--- config.mk ---
export PLATFORM = ihp-sg13g2
export DESIGN_NAME = mem_port_arbiter
export DESIGN_NICKNAME = d
export VERILOG_FILES = /design/src/rtl/mem_arb_pkg.sv /design/src/rtl/mem_arb_pick.sv /design/src/rtl/mem_port_arbiter.sv
export SDC_FILE = /design/constraint.sdc
export NUM_CORES = 1
export LEC_CHECK = 0
export ABC_CLOCK_PERIOD_IN_PS = 1100
export BUFFER_PORTS_ARGS = -buffer_cell sg13g2_buf_2
export CAP_MARGIN = 25
export CORE_MARGIN = 35
export CORE_UTILIZATION = 35
export CTS_CLUSTER_DIAMETER = 30
export DETAILED_ROUTE_END_ITERATION = 16
export GPL_ROUTABILITY_DRIVEN = 0
export SYNTH_ARGS = -nofsm -noshare
export SYNTH_HDL_FRONTEND = slang
export SYNTH_SLANG_ARGS = --single-unit
--- constraint.sdc ---
create_clock -name clk -period 1.1 [get_ports clk]
set_input_delay 0.11 -clock clk [delete_from_list [all_inputs] [get_ports clk]]
set_output_delay 0.11 -clock clk [all_outputs]
set_load 0.05 [all_outputs]
--- src/rtl/mem_arb_pkg.sv ---
// Shared types and latency limits for the two-requester memory port arbiter.
// Imported by mem_arb_pick and mem_port_arbiter.
package mem_arb_pkg;

  typedef enum logic [1:0] {
    IDLE  = 2'd0,
    ISSUE = 2'd1,
    WAIT  = 2'd2,
    RESP  = 2'd3
  } arb_state_t;

  typedef enum logic {
    REQ_IF = 1'b0,
    REQ_D  = 1'b1
  } req_id_t;

  localparam int MEM_LAT_MIN = 1;
  localparam int MEM_LAT_MAX = 4;
  // Wait counter holds MEM_LAT-1, so MEM_LAT_MAX-1 must fit.
  localparam int LAT_CNT_W   = 2;

  // Out-of-range latencies are pulled back into the supported window.
  function automatic int clamp_lat(input int lat);
    if (lat < MEM_LAT_MIN) return MEM_LAT_MIN;
    if (lat > MEM_LAT_MAX) return MEM_LAT_MAX;
    return lat;
  endfunction

endpackage

--- src/rtl/mem_arb_pick.sv ---
// Combinational winner select between IF and D requests; zero latency, no state.
// MEM_ARB_RR_EN: ties go to i_favour; otherwise D beats IF and i_favour is ignored.
module mem_arb_pick
  import mem_arb_pkg::*;
(
  input  logic    i_if_req,
  input  logic    i_d_req,
  input  req_id_t i_favour,
  output logic    o_any,
  output req_id_t o_winner
);

  assign o_any = i_if_req | i_d_req;

`ifdef MEM_ARB_RR_EN
  always_comb begin
    o_winner = REQ_IF;
    if (i_if_req && i_d_req) begin
      o_winner = i_favour;
    end else if (i_d_req) begin
      o_winner = REQ_D;
    end
  end
`else
  logic w_unused_favour;
  assign w_unused_favour = i_favour;

  always_comb begin
    o_winner = REQ_IF;
    if (i_d_req) begin
      o_winner = REQ_D;
    end
  end
`endif

endmodule

--- src/rtl/mem_port_arbiter.sv ---
// Shares one single-port memory between IF and D requesters via IDLE/ISSUE/WAIT/RESP.
// gnt one cycle after req is seen in IDLE, rvalid MEM_LAT+1 cycles after gnt; requesters hold req until gnt.
// MEM_ARB_RR_EN selects round-robin tie-breaking; default is fixed D-over-IF priority.
module mem_port_arbiter
  import mem_arb_pkg::*;
#(
  parameter int ADDR_W  = 8,
  parameter int DATA_W  = 32,
  parameter int MEM_LAT = 1
) (
  input  logic              clk,
  input  logic              clr_n,
  input  logic              if_req,
  input  logic [ADDR_W-1:0] if_addr,
  output logic              if_gnt,
  output logic              if_rvalid,
  output logic [DATA_W-1:0] if_rdata,
  input  logic              d_req,
  input  logic              d_we,
  input  logic [ADDR_W-1:0] d_addr,
  input  logic [DATA_W-1:0] d_wdata,
  output logic              d_gnt,
  output logic              d_rvalid,
  output logic [DATA_W-1:0] d_rdata,
  output logic              mem_en,
  output logic              mem_wen,
  output logic [ADDR_W-1:0] mem_addr,
  output logic [DATA_W-1:0] mem_data_in,
  input  logic [DATA_W-1:0] mem_data_out,
  output logic              busy
);

  localparam int                   LAT      = clamp_lat(MEM_LAT);
  localparam logic [LAT_CNT_W-1:0] LAT_LOAD = LAT_CNT_W'(LAT - 1);

  arb_state_t           r_state;
  arb_state_t           w_state_nxt;
  req_id_t              r_id;
  logic                 r_we;
  logic [ADDR_W-1:0]    r_addr;
  logic [DATA_W-1:0]    r_wdata;
  logic [LAT_CNT_W-1:0] r_cnt;
  logic [DATA_W-1:0]    r_if_rdata;
  logic [DATA_W-1:0]    r_d_rdata;
  logic                 w_pick_any;
  req_id_t              w_pick_id;
  req_id_t              w_favour;
  logic                 w_latch;
  logic                 w_capture;

`ifdef MEM_ARB_RR_EN
  // Names the requester that wins the next tie: the one not granted last.
  req_id_t r_rr_ptr;

  always_ff @(posedge clk or negedge clr_n) begin
    if (!clr_n) begin
      r_rr_ptr <= REQ_IF;
    end else if (r_state == ISSUE) begin
      r_rr_ptr <= (r_id == REQ_IF) ? REQ_D : REQ_IF;
    end
  end

  assign w_favour = r_rr_ptr;
`else
  assign w_favour = REQ_IF;
`endif

  mem_arb_pick u_pick (
    .i_if_req (if_req),
    .i_d_req  (d_req),
    .i_favour (w_favour),
    .o_any    (w_pick_any),
    .o_winner (w_pick_id)
  );

  always_ff @(posedge clk or negedge clr_n) begin
    if (!clr_n) begin
      r_state <= IDLE;
    end else begin
      r_state <= w_state_nxt;
    end
  end

  always_comb begin
    w_state_nxt = r_state;
    w_latch     = 1'b0;
    w_capture   = 1'b0;
    if_gnt      = 1'b0;
    d_gnt       = 1'b0;
    if_rvalid   = 1'b0;
    d_rvalid    = 1'b0;
    mem_en      = 1'b0;
    mem_wen     = 1'b0;
    case (r_state)
      IDLE: begin
        if (w_pick_any) begin
          w_latch     = 1'b1;
          w_state_nxt = ISSUE;
        end
      end
      ISSUE: begin
        if_gnt      = (r_id == REQ_IF);
        d_gnt       = (r_id == REQ_D);
        mem_en      = 1'b1;
        mem_wen     = r_we;
        w_state_nxt = WAIT;
      end
      WAIT: begin
        mem_en = 1'b1;
        if (r_cnt == '0) begin
          w_capture   = 1'b1;
          w_state_nxt = RESP;
        end
      end
      RESP: begin
        if_rvalid   = (r_id == REQ_IF);
        d_rvalid    = (r_id == REQ_D);
        w_state_nxt = IDLE;
      end
      default: w_state_nxt = IDLE;
    endcase
  end

  // The access is frozen at acceptance so requesters may move on after gnt.
  always_ff @(posedge clk or negedge clr_n) begin
    if (!clr_n) begin
      r_id    <= REQ_IF;
      r_we    <= 1'b0;
      r_addr  <= '0;
      r_wdata <= '0;
    end else if (w_latch) begin
      r_id <= w_pick_id;
      if (w_pick_id == REQ_D) begin
        r_we    <= d_we;
        r_addr  <= d_addr;
        r_wdata <= d_wdata;
      end else begin
        r_we    <= 1'b0;
        r_addr  <= if_addr;
        r_wdata <= '0;
      end
    end
  end

  always_ff @(posedge clk or negedge clr_n) begin
    if (!clr_n) begin
      r_cnt <= '0;
    end else if (r_state == ISSUE) begin
      r_cnt <= LAT_LOAD;
    end else if ((r_state == WAIT) && (r_cnt != '0)) begin
      r_cnt <= r_cnt - LAT_CNT_W'(1);
    end
  end

  // Writes leave both read-data registers untouched.
  always_ff @(posedge clk or negedge clr_n) begin
    if (!clr_n) begin
      r_if_rdata <= '0;
      r_d_rdata  <= '0;
    end else if (w_capture && !r_we) begin
      if (r_id == REQ_D) begin
        r_d_rdata <= mem_data_out;
      end else begin
        r_if_rdata <= mem_data_out;
      end
    end
  end

  assign if_rdata    = r_if_rdata;
  assign d_rdata     = r_d_rdata;
  assign mem_addr    = r_addr;
  assign mem_data_in = r_wdata;
  assign busy        = (r_state != IDLE);

endmodule

* Word level (Yosys, flattened, before mapping)
Index checks and enable logic that the tools add are counted.
** Storage, ports and cells
- Bits in registers :: 110
- Bits of input ports :: 85
- Output and inout port bits :: 111
- Word-level logic and storage cells :: 47
** Operators by class
- Add/sub/neg operators :: 1
- Eq/ne operators :: 5
- Mux-type cells :: 19
- Bitwise gates (word level) :: 2
- Reductions and logical operators :: 12
** Operator list (count)
- $mux W32 :: 1
- $mux W1 :: 12
- $mux W2 :: 4
- $mux W8 :: 1
- $pmux W2 S4 :: 1
- $reduce_and A2 Y1 :: 3
- $reduce_bool A2 Y1 :: 3
- $eq A2 B2 Y1 const B :: 2
- $logic_not A2 Y1 :: 2
- $eq A2 B1 Y1 const B :: 1
- $logic_and A1 B1 Y1 :: 2
- $ne A2 B1 Y1 const B :: 1
- $ne A2 B2 Y1 const B :: 1
- $reduce_or A2 Y1 :: 1
- $sub A2 B1 Y2 const B :: 1
- $logic_not A1 Y1 :: 1
- $not A1 Y1 :: 1
- $or A1 B1 Y1 :: 1

* Depth between registers and ports, before layout
Gate-level depths: netlist of the first run.
- Depth after elaboration :: 5
- Depth in mapped cells :: 6
- Gate-level depth less buffers :: 3

* Modules after synthesis
A second synthesis of the first run with hierarchy kept.
** Unflattened totals
- Cells, all modules :: 307
- Area total of the unflattened synthesis :: 8262.8 sq um
** By module, submodules not included
- mem_port_arbiter :: instances 1, cells each 305, area an instance 8246.4 sq um, seq. area each 5388.8 sq um
- mem_arb_pick :: instances 1, cells each 2, area an instance 16.3 sq um, seq. area each 0.0 sq um

* Worst setup path after synthesis of the first run
Ideal clock, no wire load.
- Kind :: reg2reg
- From :: register r_state[0]
- To :: register r_addr[2] (netlist: mem_addr[2])
- Library setup time :: 0.123 ns
- Arrival time :: 0.833 ns
- Required time :: 0.977 ns
- Slack :: 0.143 ns
- Cell stages (with the launch flop) :: 7
- Buffers on the path :: 3
- Clock period less this slack :: 0.957 ns
- Path through :: dfrbpq_1 -> nor2_1 -> buf_2 -> nor2b_1 -> buf_2 -> buf_8 -> mux2_1
** On the way
- Longest elaborated chain between the ends :: 2
** RTL lines
- from (decl) :: line mem_port_arbiter.sv:36 : arb_state_t r_state;
- from (signal assigned) :: line mem_port_arbiter.sv:80 : r_state <= w_state_nxt;
- $logic_not A2 Y1 :: line mem_port_arbiter.sv:94 : case (r_state)
- $mux W1 :: line mem_port_arbiter.sv:94
- to (signal assigned) :: line mem_port_arbiter.sv:135 : r_addr <= d_addr;
- to (signal assigned) :: line mem_port_arbiter.sv:139 : r_addr <= if_addr;
- to (decl) :: line mem_port_arbiter.sv:40 : logic [ADDR_W-1:0] r_addr;
No other way between the ends.
A chain may end at the register's enable or synchronous reset.

* Worst setup path after layout of the first run
- From :: register r_state[0]
- To :: output d_gnt
** On the way
- Longest elaborated chain between the ends :: 2
** RTL lines
- $eq A2 B1 Y1 :: line mem_port_arbiter.sv:94
- $mux W1 :: line mem_port_arbiter.sv:94
- to (decl) :: line mem_port_arbiter.sv:22 : output logic d_gnt,
No other way between the ends.

==> metrics.md, run 1 <==
| Metric | Value |
|---|---|
| TritonRoute pass-1 iters | `4` |
| Crit share post-route | `0.977` |
| Outcome | `finished with violations` |
| Synth Warn # | `1` |
| Cell mode on critical path | `buf_8` |
| Pleak | `763 nW` |
| Core area | `approximately 23,000 sq um` |
| Root Buffer | `buf_8` |
| Final setup vio count | `0` |
| Final HPWL from detailed placement | `18.5 mm` |
| GRT Util Overall | `0.0616` |
| Fin Clk Skew | `roughly 0.0029 ns` |
| Internal | `13.0 mW` |
| Clock sink total | `between 100 and 150` |
| Post-DP Area | `around 10,000 sq um` |
| Clock-pin slew on the worst setup and hold paths | `0.03 ns` |
| Final Hold Fails | `0` |
| Post-synth top area share | `0.659` |
| Synthesized area per cell | `24.1 sq um` |
| Initial Util | `0.363` |
| Final Cell Area | `approximately 12,000 sq um` |
| Share of layout cells above drive strength 1 | `0.377` |
| RSZ-0062 raised after global routing | `yes` |
| Worst path buffer plus inverter count | `2` |
| Crit-path max FO | `6` |
| Sw frac | `0.343` |
| N_diodes | `0` |
| Vias in the first global route | `between 3,000 and 4,000` |
| Die H | `223 um` |
| CP max-delay cell | `dfrbpq_2` |
| Sequential fraction of design power | `0.437` |
| Clock latency on the worst-skew pair | `0.30 ns` |
| H-tree depth | `4` |
| Final ANT Viol Nets | `0` |
| GRT overflow | `0` |
| CP Cell Sequence | `buf_8 -> nor2b_2 -> and2_1 -> buf_8` |
| Largest net degree at the start of global routing | `17` |
| Cell with the most instances after synthesis | `dfrbpq_1` |
| Crit Path Category | `reg -> out` |
| Std-Cell Rows | `39` |
| # DRC | `0` |
| DRT Wirelength | `about 23 mm` |
| Max incr delay on CP | `approximately 0.20 ns` |
| Final min period | `1.07 ns` |
| N_taps | `0` |
| CP Launch Type | `flop` |
| Post-synth top cells | `dfrbpq_1, mux2_1, inv_1` |
| CP Capture Type | `output port` |
| CP arrival | `0.96 ns` |
| Max Cap Violations | `0` |
| Measured slew at the worst slew-check pin | `~0.23 ns` |
| Syn Nets | `424` |
| Dominant cell type by area after synthesis | `dfrbpq_1` |
| Full die area | `just under 50,000 sq um` |
| Hold WS | `~0.028 ns` |
| Sw Pwr | `roughly 7 mW` |
| Mapped cell area | `8180 sq um` |
| Combinational share of power | `0.398` |
| Clk pwr share | `0.165` |
| Top cells by area, synth | `dfrbpq_1, mux2_1, nand3_1` |
| Critical Path RT | `a little under 1 ns` |
| Vias per std cell | `~5.5` |
| Final Max Slew Viols | `0` |
| IO Pins | `a little under 200` |
| Worst vdd ir | `around 10,000 uV` |
| Drt first-iter violations | `between 150 and 200` |
| Fillers | `about 1,200` |
| Relative slew margins | `0.910` |
| Max Clock Freq | `roughly 930 MHz` |
| Flops & latches, synth | `110` |
| Die X | `about 220 um` |
| Cell Pwr Density | `about 1600 nW/um^2` |
| Library cells used by synthesis | `19` |
| Via count | `3,612` |
| I/O Buffers | `195` |
| CTS Buffer Depth | `2` |
| NumNets Final | `741` |
| CTS Buf Count | `17` |
| Pwr Total | `19.8 mW` |
| Register area share after synthesis | `0.659` |
| CP top delay family | `simple AND/OR/NAND/NOR gates` |
| Avg WL per Cell | `35.7 um` |
| Global-route wire length before repair | `32.6 mm` |
| Pins over their fanout limit | `1` |
| Antenna violations before repair | `0` |
| Synthesized instance count | `about 340` |
| CTS tree | `built` |
| Main synth FF type | `dfrbpq_1` |
| Synth-to-Final Area Change | `47.3%` |
| Violated checks | `max-fanout violations` |
| Path category of the worst min-delay check | `in -> reg` |
## cell families (layout without fill, tap and decap cells)
family          Yosys count  after routing  share of synthesized area
flops                   110            110                      0.659
buf+inv                  58            375                     0.0608
compound gates           38             38                     0.0430
mux                      80             80                      0.177
simple gates             53             53                     0.0599
## flip-flops by register name, indices dropped and copies added (netlist names)
signal	cells
if_rdata	32
r_state	2
d_rdata	32
r_we	1
r_cnt	2
r_id	1
mem_data_in	32
mem_addr	8
## power by group through the flow
stage / clock network [mW] / registers, mW / logic, mW
after detailed placement: 0 / 8.69 / 7.60
final: 3.27 / 8.68 / 7.90
after CTS: 3.33 / 8.67 / 7.89
after floorplan: 0 / 11.5 / 2.30
after global routing: 3.46 / 8.83 / 8.38
after global placement: 0 / 8.67 / 7.51
## path summary, 6_finish.rpt
kind	slack, ns	start	end	cells after the start
max in group asynchronous	0.47	clr_n	mem_addr[4]	4
max reg2reg	0.07	r_state[1]	d_rdata[4]	5
min reg2reg	0.30	mem_data_in[9]	mem_data_in[9]	2
min	0.03	mem_data_out[20]	d_rdata[20]	2
min in group asynchronous	0.10	clr_n	mem_data_in[3]	1
max	0.03	r_state[0]	d_gnt	4
## routing by layer
layer,vias to the layer above,routed length (um),track usage
Metal4,0,133,0
Metal2,1697,12300,0.144
Metal1,1871,-,-
Metal3,44,11000,0.106
Metal5,-,0,0
## what timing repair did
action                                  in CTS  in global routing
hold buffers                                55                  6
pin swaps                                    2                  3
hold endpoints to repair                    70                  7
resized for setup                           14                 12
setup buffers                                3                  1
endpoints found under the setup margin       5                 76
## per-stage QoR
| stage | setup TNS [ns] | util | setup slack, ns | cells |
|---|---|---|---|---|
| 2_1_floorplan | 0 | - | 0.143 | 339 |
| 3_3_place_gp | 0 | 0.450 | 0.0941 | 569 |
| 3_5_place_dp | 0 | 0.451 | 0.0441 | 572 |
| 4_1_cts | -0.00490 | 0.529 | -0.00490 | 649 |
| 5_1_grt | -0.173 | 0.535 | -0.0521 | 656 |
| 6_report | 0 | 0.535 | 0.0252 | 656 |
## cell usage in the layout (no fill, tap or decap)
cell type and instances:
nand3_1 34, mux2_1 80, a21oi_1 2, nor2b_1 4, dlygate4sd3_1 61, and2_1 3
buf_1 35, nand4_1 2, nor2b_2 2, buf_2 213, nor3_1 1, buf_16 16
a21o_1 2, dfrbpq_2 2, inv_1 38, nor2_1 1, nor2_2 2, dfrbpq_1 108
and3_1 2, buf_4 5, or2_1 2, o21ai_1 34, buf_8 7
## layout make-up
class                           count  area, sq um  area share
Clock buffer                       17          749      0.0622
Clock inverter                      2         10.9    0.000903
Inverter                           36          196      0.0163
Multi-Input combinational cell    171         2300       0.191
Sequential cell                   110         5390       0.448
Timing Repair Buffer              320         3400       0.282
Power figures use the tool's default switching activity.
==> run 2, diff against run 1 <==
--- a/config.mk
+++ b/config.mk
@@ -10,6 +10,7 @@
 export CAP_MARGIN = 25
 export CORE_MARGIN = 35
 export CORE_UTILIZATION = 35
+export CTS_BUF_LIST = sg13g2_buf_16
 export CTS_CLUSTER_DIAMETER = 30
 export DETAILED_ROUTE_END_ITERATION = 16
 export GPL_ROUTABILITY_DRIVEN = 0
==> constraint.sdc (replaced) <==
create_clock -name clk -period 1.1 [get_ports clk]
set_input_delay 0.055 -clock clk [delete_from_list [all_inputs] [get_ports clk]]
set_output_delay 0.055 -clock clk [all_outputs]
set_load 0.05 [all_outputs]
==> metrics.md, run 2 (synthesis gave the netlist of run 1 again) <==
| Metric | Value |
|---|---|
| Antenna violations before repair | `0` |
| TritonRoute pass-1 iters | `4` |
| CP top delay family | `simple AND/OR/NAND/NOR gates` |
| Fin Clk Skew | `roughly 0.003 ns` |
| Max incr delay on CP | `~0.21 ns` |
| Setup crit start | `r_state[0]` |
| CTS tree | `built` |
| CTS Buffer Depth | `2` |
| Largest net degree at the start of global routing | `17` |
| Die X | `~220 um` |
| CP arrival | `about 0.96 ns` |
| Synth-to-Final Area Change | `37.6%` |
| DRT Wirelength | `about 22 mm` |
| Cell Pwr Density | `1740 nW/um^2` |
| Final HPWL from detailed placement | `between 15 and 20 mm` |
| I/O Buffers | `between 150 and 200` |
| Placed Instances | `roughly 570` |
| FF-to-FF setup slack | `~0.085 ns` |
| N_diodes | `0` |
| CP Launch Type | `flop` |
| Clock-pin slew on the worst setup and hold paths | `0.03 ns` |
| Vias per std cell | `5.49` |
| Pleak | `799 nW` |
| Hold depth | `3` |
| Clock latency on the worst-skew pair | `~0.21 ns` |
| Die H | `223 um` |
| Avg WL per Cell | `~36 um` |
| Crit-path max FO | `6` |
| Max Cap Violations | `0` |
| Final ANT Viol Nets | `0` |
| CP Cell Sequence | `buf_2 -> nor2b_2 -> and2_1 -> buf_4` |
| Measured slew at the worst slew-check pin | `approximately 0.24 ns` |
| Initial Util | `0.363` |
| Worst reg2reg path endpoint | `if_rdata[15]` |
| Crit share post-route | `0.923` |
| Most common cell after layout, fill and taps aside | `buf_2` |
| # DRC | `0` |
| Std-Cell Rows | `39` |
| IO Pins | `~200` |
| Full die area | `~50,000 sq um` |
| Drt first-iter violations | `100` |
| Relative slew margins | `0.903` |
| NumNets Final | `693` |
| Final Hold Fails | `0` |
| Clock sink total | `110` |
| Worst vdd ir | `12,200 uV` |
| Post-route insts no fill | `just over 600` |
| CTS Buf Count | `17` |
| Final setup vio count | `0` |
| FF-to-FF Start | `r_state[1]` |
| Worst path buffer plus inverter count | `2` |
| Hold Crit Start | `d_wdata[17]` |
| GRT overflow | `0` |
| Most frequent cells in the layout | `buf_2, dfrbpq_1, mux2_1` |
| Share of layout cells above drive strength 1 | `0.388` |
| H-tree depth | `4` |
| Pins over their fanout limit | `1` |
| Hold Path Sink | `mem_data_in[17]` |
| Outcome | `finished with violations` |
| Via count | `roughly 3,300` |
| Final min period | `1.01 ns` |
| Reg2Reg Depth | `5` |
| GRT Util Overall | `0.0580` |
| Path category of the worst min-delay check | `in -> reg` |
| RSZ-0062 raised after global routing | `no` |
| Vias in the first global route | `between 3,000 and 4,000` |
| Global-route wire length before repair | `between 30 and 40 mm` |
| Crit Path Category | `reg -> out` |
| CP max-delay cell | `dfrbpq_1` |
| CP Capture Type | `output port` |
| Final Max Slew Viols | `0` |
| Core area | `22,500 sq um` |
| Root Buffer | `buf_16` |
| Max Clock Freq | `between 900 and 1000 MHz` |
| Total negative slack | `0 ns` |
| Critical Path RT | `about 1.0 ns` |
| Violated checks | `max-fanout violations` |
| N_taps | `0` |
## run 2: power by group
part	total [mW]	internal [mW]	switching, mW
registers	8.65	8.03	0.622
clock network	3.32	2.23	1.08
logic	7.61	2.66	4.95
## run 2: worst max-delay path by stage
stage                   end  slack, ns  cells past startpoint
3_5_place_dp   if_rdata[15]       0.07                      5
2_1_floorplan   mem_addr[2]       0.14                      6
3_3_place_gp     d_rdata[7]       0.09                      5
5_1_grt               d_gnt      0.002                      4
4_1_cts                busy       0.01                      6
6_report              d_gnt       0.09                      4
## run 2: what timing repair did
action | 4_1_cts | 5_1_grt
setup endpoints to repair | 5 | 50
resized for setup | 4 | 10
hold buffers | 16 | 0
setup buffers | 0 | 4
endpoints found under the hold margin | 16 | 0
## run 2: final cells by class
type	instances	area (sq um)
Sequential cell	110	5390
Clock buffer	17	771
Inverter	36	196
Clock inverter	2	10.9
Fill cell	1222	11200
Multi-Input combinational cell	171	2300
Timing Repair Buffer	272	2580
## run 2: layer usage
layer	wire length, um	vias to the layer above	global-route usage	part of all wire
Metal1	-	1775	-	-
Metal5	0	-	0	0
Metal4	109	0	0	0.0050
Metal3	10800	28	0.103	0.50
Metal2	10800	1532	0.132	0.50
## run 2: worst min-delay path: stages
cell	delay, ns
buf_2	0.06
nand3_1	0.04
o21ai_1	0.04
## run 2: per-stage QoR
step | hold slack (ns) | area, sq um | power [mW] | utilization | worst slack, ns
floorplan | 0.152 | 8180 | 13.8 | - | 0.143
global placement | 0.226 | 10100 | 16.2 | 0.450 | 0.0907
detailed placement | 0.230 | 10100 | 16.3 | 0.450 | 0.0667
CTS | 0.000390 | 11200 | 19.7 | 0.497 | 0.00964
global route | 0.00603 | 11300 | 20.4 | 0.500 | 0.00233
finish | 0.0192 | 11300 | 19.6 | 0.500 | 0.0852
==> run 3, diff against run 2 <==
--- a/config.mk
+++ b/config.mk
@@ -9,11 +9,13 @@
 export BUFFER_PORTS_ARGS = -buffer_cell sg13g2_buf_2
 export CAP_MARGIN = 25
 export CORE_MARGIN = 35
-export CORE_UTILIZATION = 35
+export CORE_UTILIZATION = 49
 export CTS_BUF_LIST = sg13g2_buf_16
 export CTS_CLUSTER_DIAMETER = 30
+export CTS_CLUSTER_SIZE = 5
 export DETAILED_ROUTE_END_ITERATION = 16
 export GPL_ROUTABILITY_DRIVEN = 0
+export PLACE_DENSITY = 0.81
 export SYNTH_ARGS = -nofsm -noshare
 export SYNTH_HDL_FRONTEND = slang
 export SYNTH_SLANG_ARGS = --single-unit
==> constraint.sdc (replaced) <==
create_clock -name clk -period 1.1 [get_ports clk]
set_input_delay 0.11 -clock clk [delete_from_list [all_inputs] [get_ports clk]]
set_output_delay 0.11 -clock clk [all_outputs]
set_load 0.05 [all_outputs]
==> metrics.md, run 3 (synthesis gave the netlist of run 1 again) <==
| Metric | Value |
|---|---|
| Outcome | `finished with violations` |
| Violated checks | `max-fanout violations` |
| Crit-path max FO | `8` |
| Share of layout cells above drive strength 1 | `0.412` |
| CP Launch Type | `flop` |
| DRT Wirelength | `around 22 mm` |
| Final HPWL from detailed placement | `approximately 18 mm` |
| Relative slew margins | `0.910` |
| # DRC | `0` |
| Initial Util | `0.508` |
| Die H | `about 200 um` |
| Drt first-iter violations | `approximately 150` |
| Setup crit start | `r_state[1]` |
| I/O Buffers | `195` |
| H-tree depth | `4` |
| Vias in the first global route | `around 3,700` |
| Final Hold Fails | `0` |
| Most frequent cells in the layout | `buf_2, dfrbpq_1, mux2_1` |
| Post-DP Area | `between 10,000 and 15,000 sq um` |
| CTS tree | `built` |
| Max Clock Freq | `between 900 and 1000 MHz` |
| Sequential fraction of design power | `0.443` |
| FF-to-FF setup slack | `0.06 ns` |
| Clock latency on the worst-skew pair | `about 0.21 ns` |
| Hold Crit Start | `d_wdata[24]` |
| Crit share post-route | `0.949` |
| Pins over their fanout limit | `1` |
| Worst vdd ir | `between 20,000 and 25,000 uV` |
| Synth-to-Final Area Change | `35.0%` |
| CTS Buf Count | `17` |
| Metal4 Wirelength | `around 83 um` |
| Critical Path RT | `1.19 ns` |
| Crit Path Category | `reg -> reg` |
| GRT Util Overall | `0.0707` |
| Routed Metal2 length | `approximately 11 mm` |
| Fillers | `roughly 710` |
| Avg WL per Cell | `between 30 and 40 um` |
| Max Cap Violations | `0` |
| Combinational share of power | `0.388` |
| Pleak | `around 420 nW` |
| Final ANT Viol Nets | `0` |
| Clock-pin slew on the worst setup and hold paths | `around 0.030 ns` |
| Final Max Slew Viols | `0` |
| CP arrival | `1.14 ns` |
| CTS Buffer Depth | `2` |
| Placed Instances | `570` |
| # hold bufs at CTS | `0` |
| Total negative slack | `0 ns` |
| DR top layer | `Metal5` |
| Sw Pwr | `between 6 and 7 mW` |
| Global-route wire length before repair | `about 30 mm` |
| CP Capture Type | `flop` |
| Vias per std cell | `roughly 5.6` |
| Antenna violations before repair | `0` |
| Sw frac | `0.342` |
| Post-route insts no fill | `between 500 and 600` |
| Fin Clk Skew | `a little under 0.007 ns` |
| Clk pwr share | `0.168` |
| Final min period | `roughly 1.0 ns` |
| Internal | `around 13 mW` |
| Root Buffer | `buf_16` |
| Final setup vio count | `0` |
| Std-Cell Rows | `33` |
| N_diodes | `0` |
| TritonRoute pass-1 iters | `4` |
| Largest net degree at the start of global routing | `17` |
| Pwr Total | `roughly 20 mW` |
| IO Pins | `a little under 200` |
| Die X | `between 150 and 200 um` |
| Core area | `about 16,000 sq um` |
| Most common cell after layout, fill and taps aside | `buf_2` |
| NumNets Final | `slightly below 700` |
| Path category of the worst min-delay check | `in -> reg` |
| Measured slew at the worst slew-check pin | `~0.23 ns` |
| Metal3 wire length | `between 10 and 15 mm` |
| Via count | `roughly 3,300` |
| Cell Pwr Density | `around 1800 nW/um^2` |
| GRT overflow | `0` |
| Final Cell Area | `approximately 11,000 sq um` |
| N_taps | `0` |
| FF-to-FF Start | `r_state[1]` |
| Full die area | `39,700 sq um` |
| Clock sink total | `110` |
## run 3: cell count changes in the layout (fill, tap and decap cells not counted), sizes merged
| cell | previous run | this run |
|---|---|---|
| dlygate4sd3 | 16 | 0 |
## run 3: critical path, stage by stage, from the launching register on
cell      delay [ns]
dfrbpq_1        0.22
nor2b_2         0.18
nand4_1         0.13
buf_4           0.13
buf_2           0.12
mux2_1          0.15
## run 3: path summary, 6_finish.rpt
kind / end / cells after the start
worst max-delay path: if_rdata[3] / 5
worst min-delay path: mem_data_in[24] / 3
worst max register to register: if_rdata[3] / 5
worst min register to register: r_cnt[1] / 2
max in group asynchronous: if_rdata[2] / 3
min in group asynchronous: mem_addr[2] / 1
## run 3: metrics by stage
stage	hold slack, ns	util	worst slack [ns]
final	0.0690	0.685	0.0556
after global routing	0.0554	0.685	-0.0115
after CTS	0.0541	0.681	0.00351
after detailed placement	0.284	0.631	-0.0133
after global placement	0.275	0.631	0.0492
after floorplan	0.207	-	0.143
## run 3: final cells by class
class	count	area, sq um	area share
Multi-Input combinational cell	171	2300	0.208
Clock buffer	17	771	0.0698
Timing Repair Buffer	256	2370	0.215
Sequential cell	110	5390	0.488
Inverter	36	196	0.0177
Clock inverter	2	10.9	0.000986
## run 3: routing by layer
metal | up-vias | track usage
Metal5 | - | 0
Metal4 | 4 | 0
Metal3 | 35 | 0.126
Metal2 | 1509 | 0.160
Metal1 | 1751 | -
## run 3: timing repair
action	in CTS	in global routing
setup buffers	1	3
hold endpoints to repair	0	0
pin swaps	0	1
endpoints found under the setup margin	9	70
resized for setup	5	14
cloned	0	0
## run 3: power by group through the flow
stage | sequential (mW) | combinational, mW | clock (mW)
6_report | 8.71 | 7.63 | 3.31
5_1_grt | 8.85 | 8.03 | 3.47
2_1_floorplan | 11.5 | 2.30 | 0
3_3_place_gp | 8.71 | 7.45 | 0
3_5_place_dp | 8.75 | 7.57 | 0
4_1_cts | 8.73 | 7.62 | 3.35
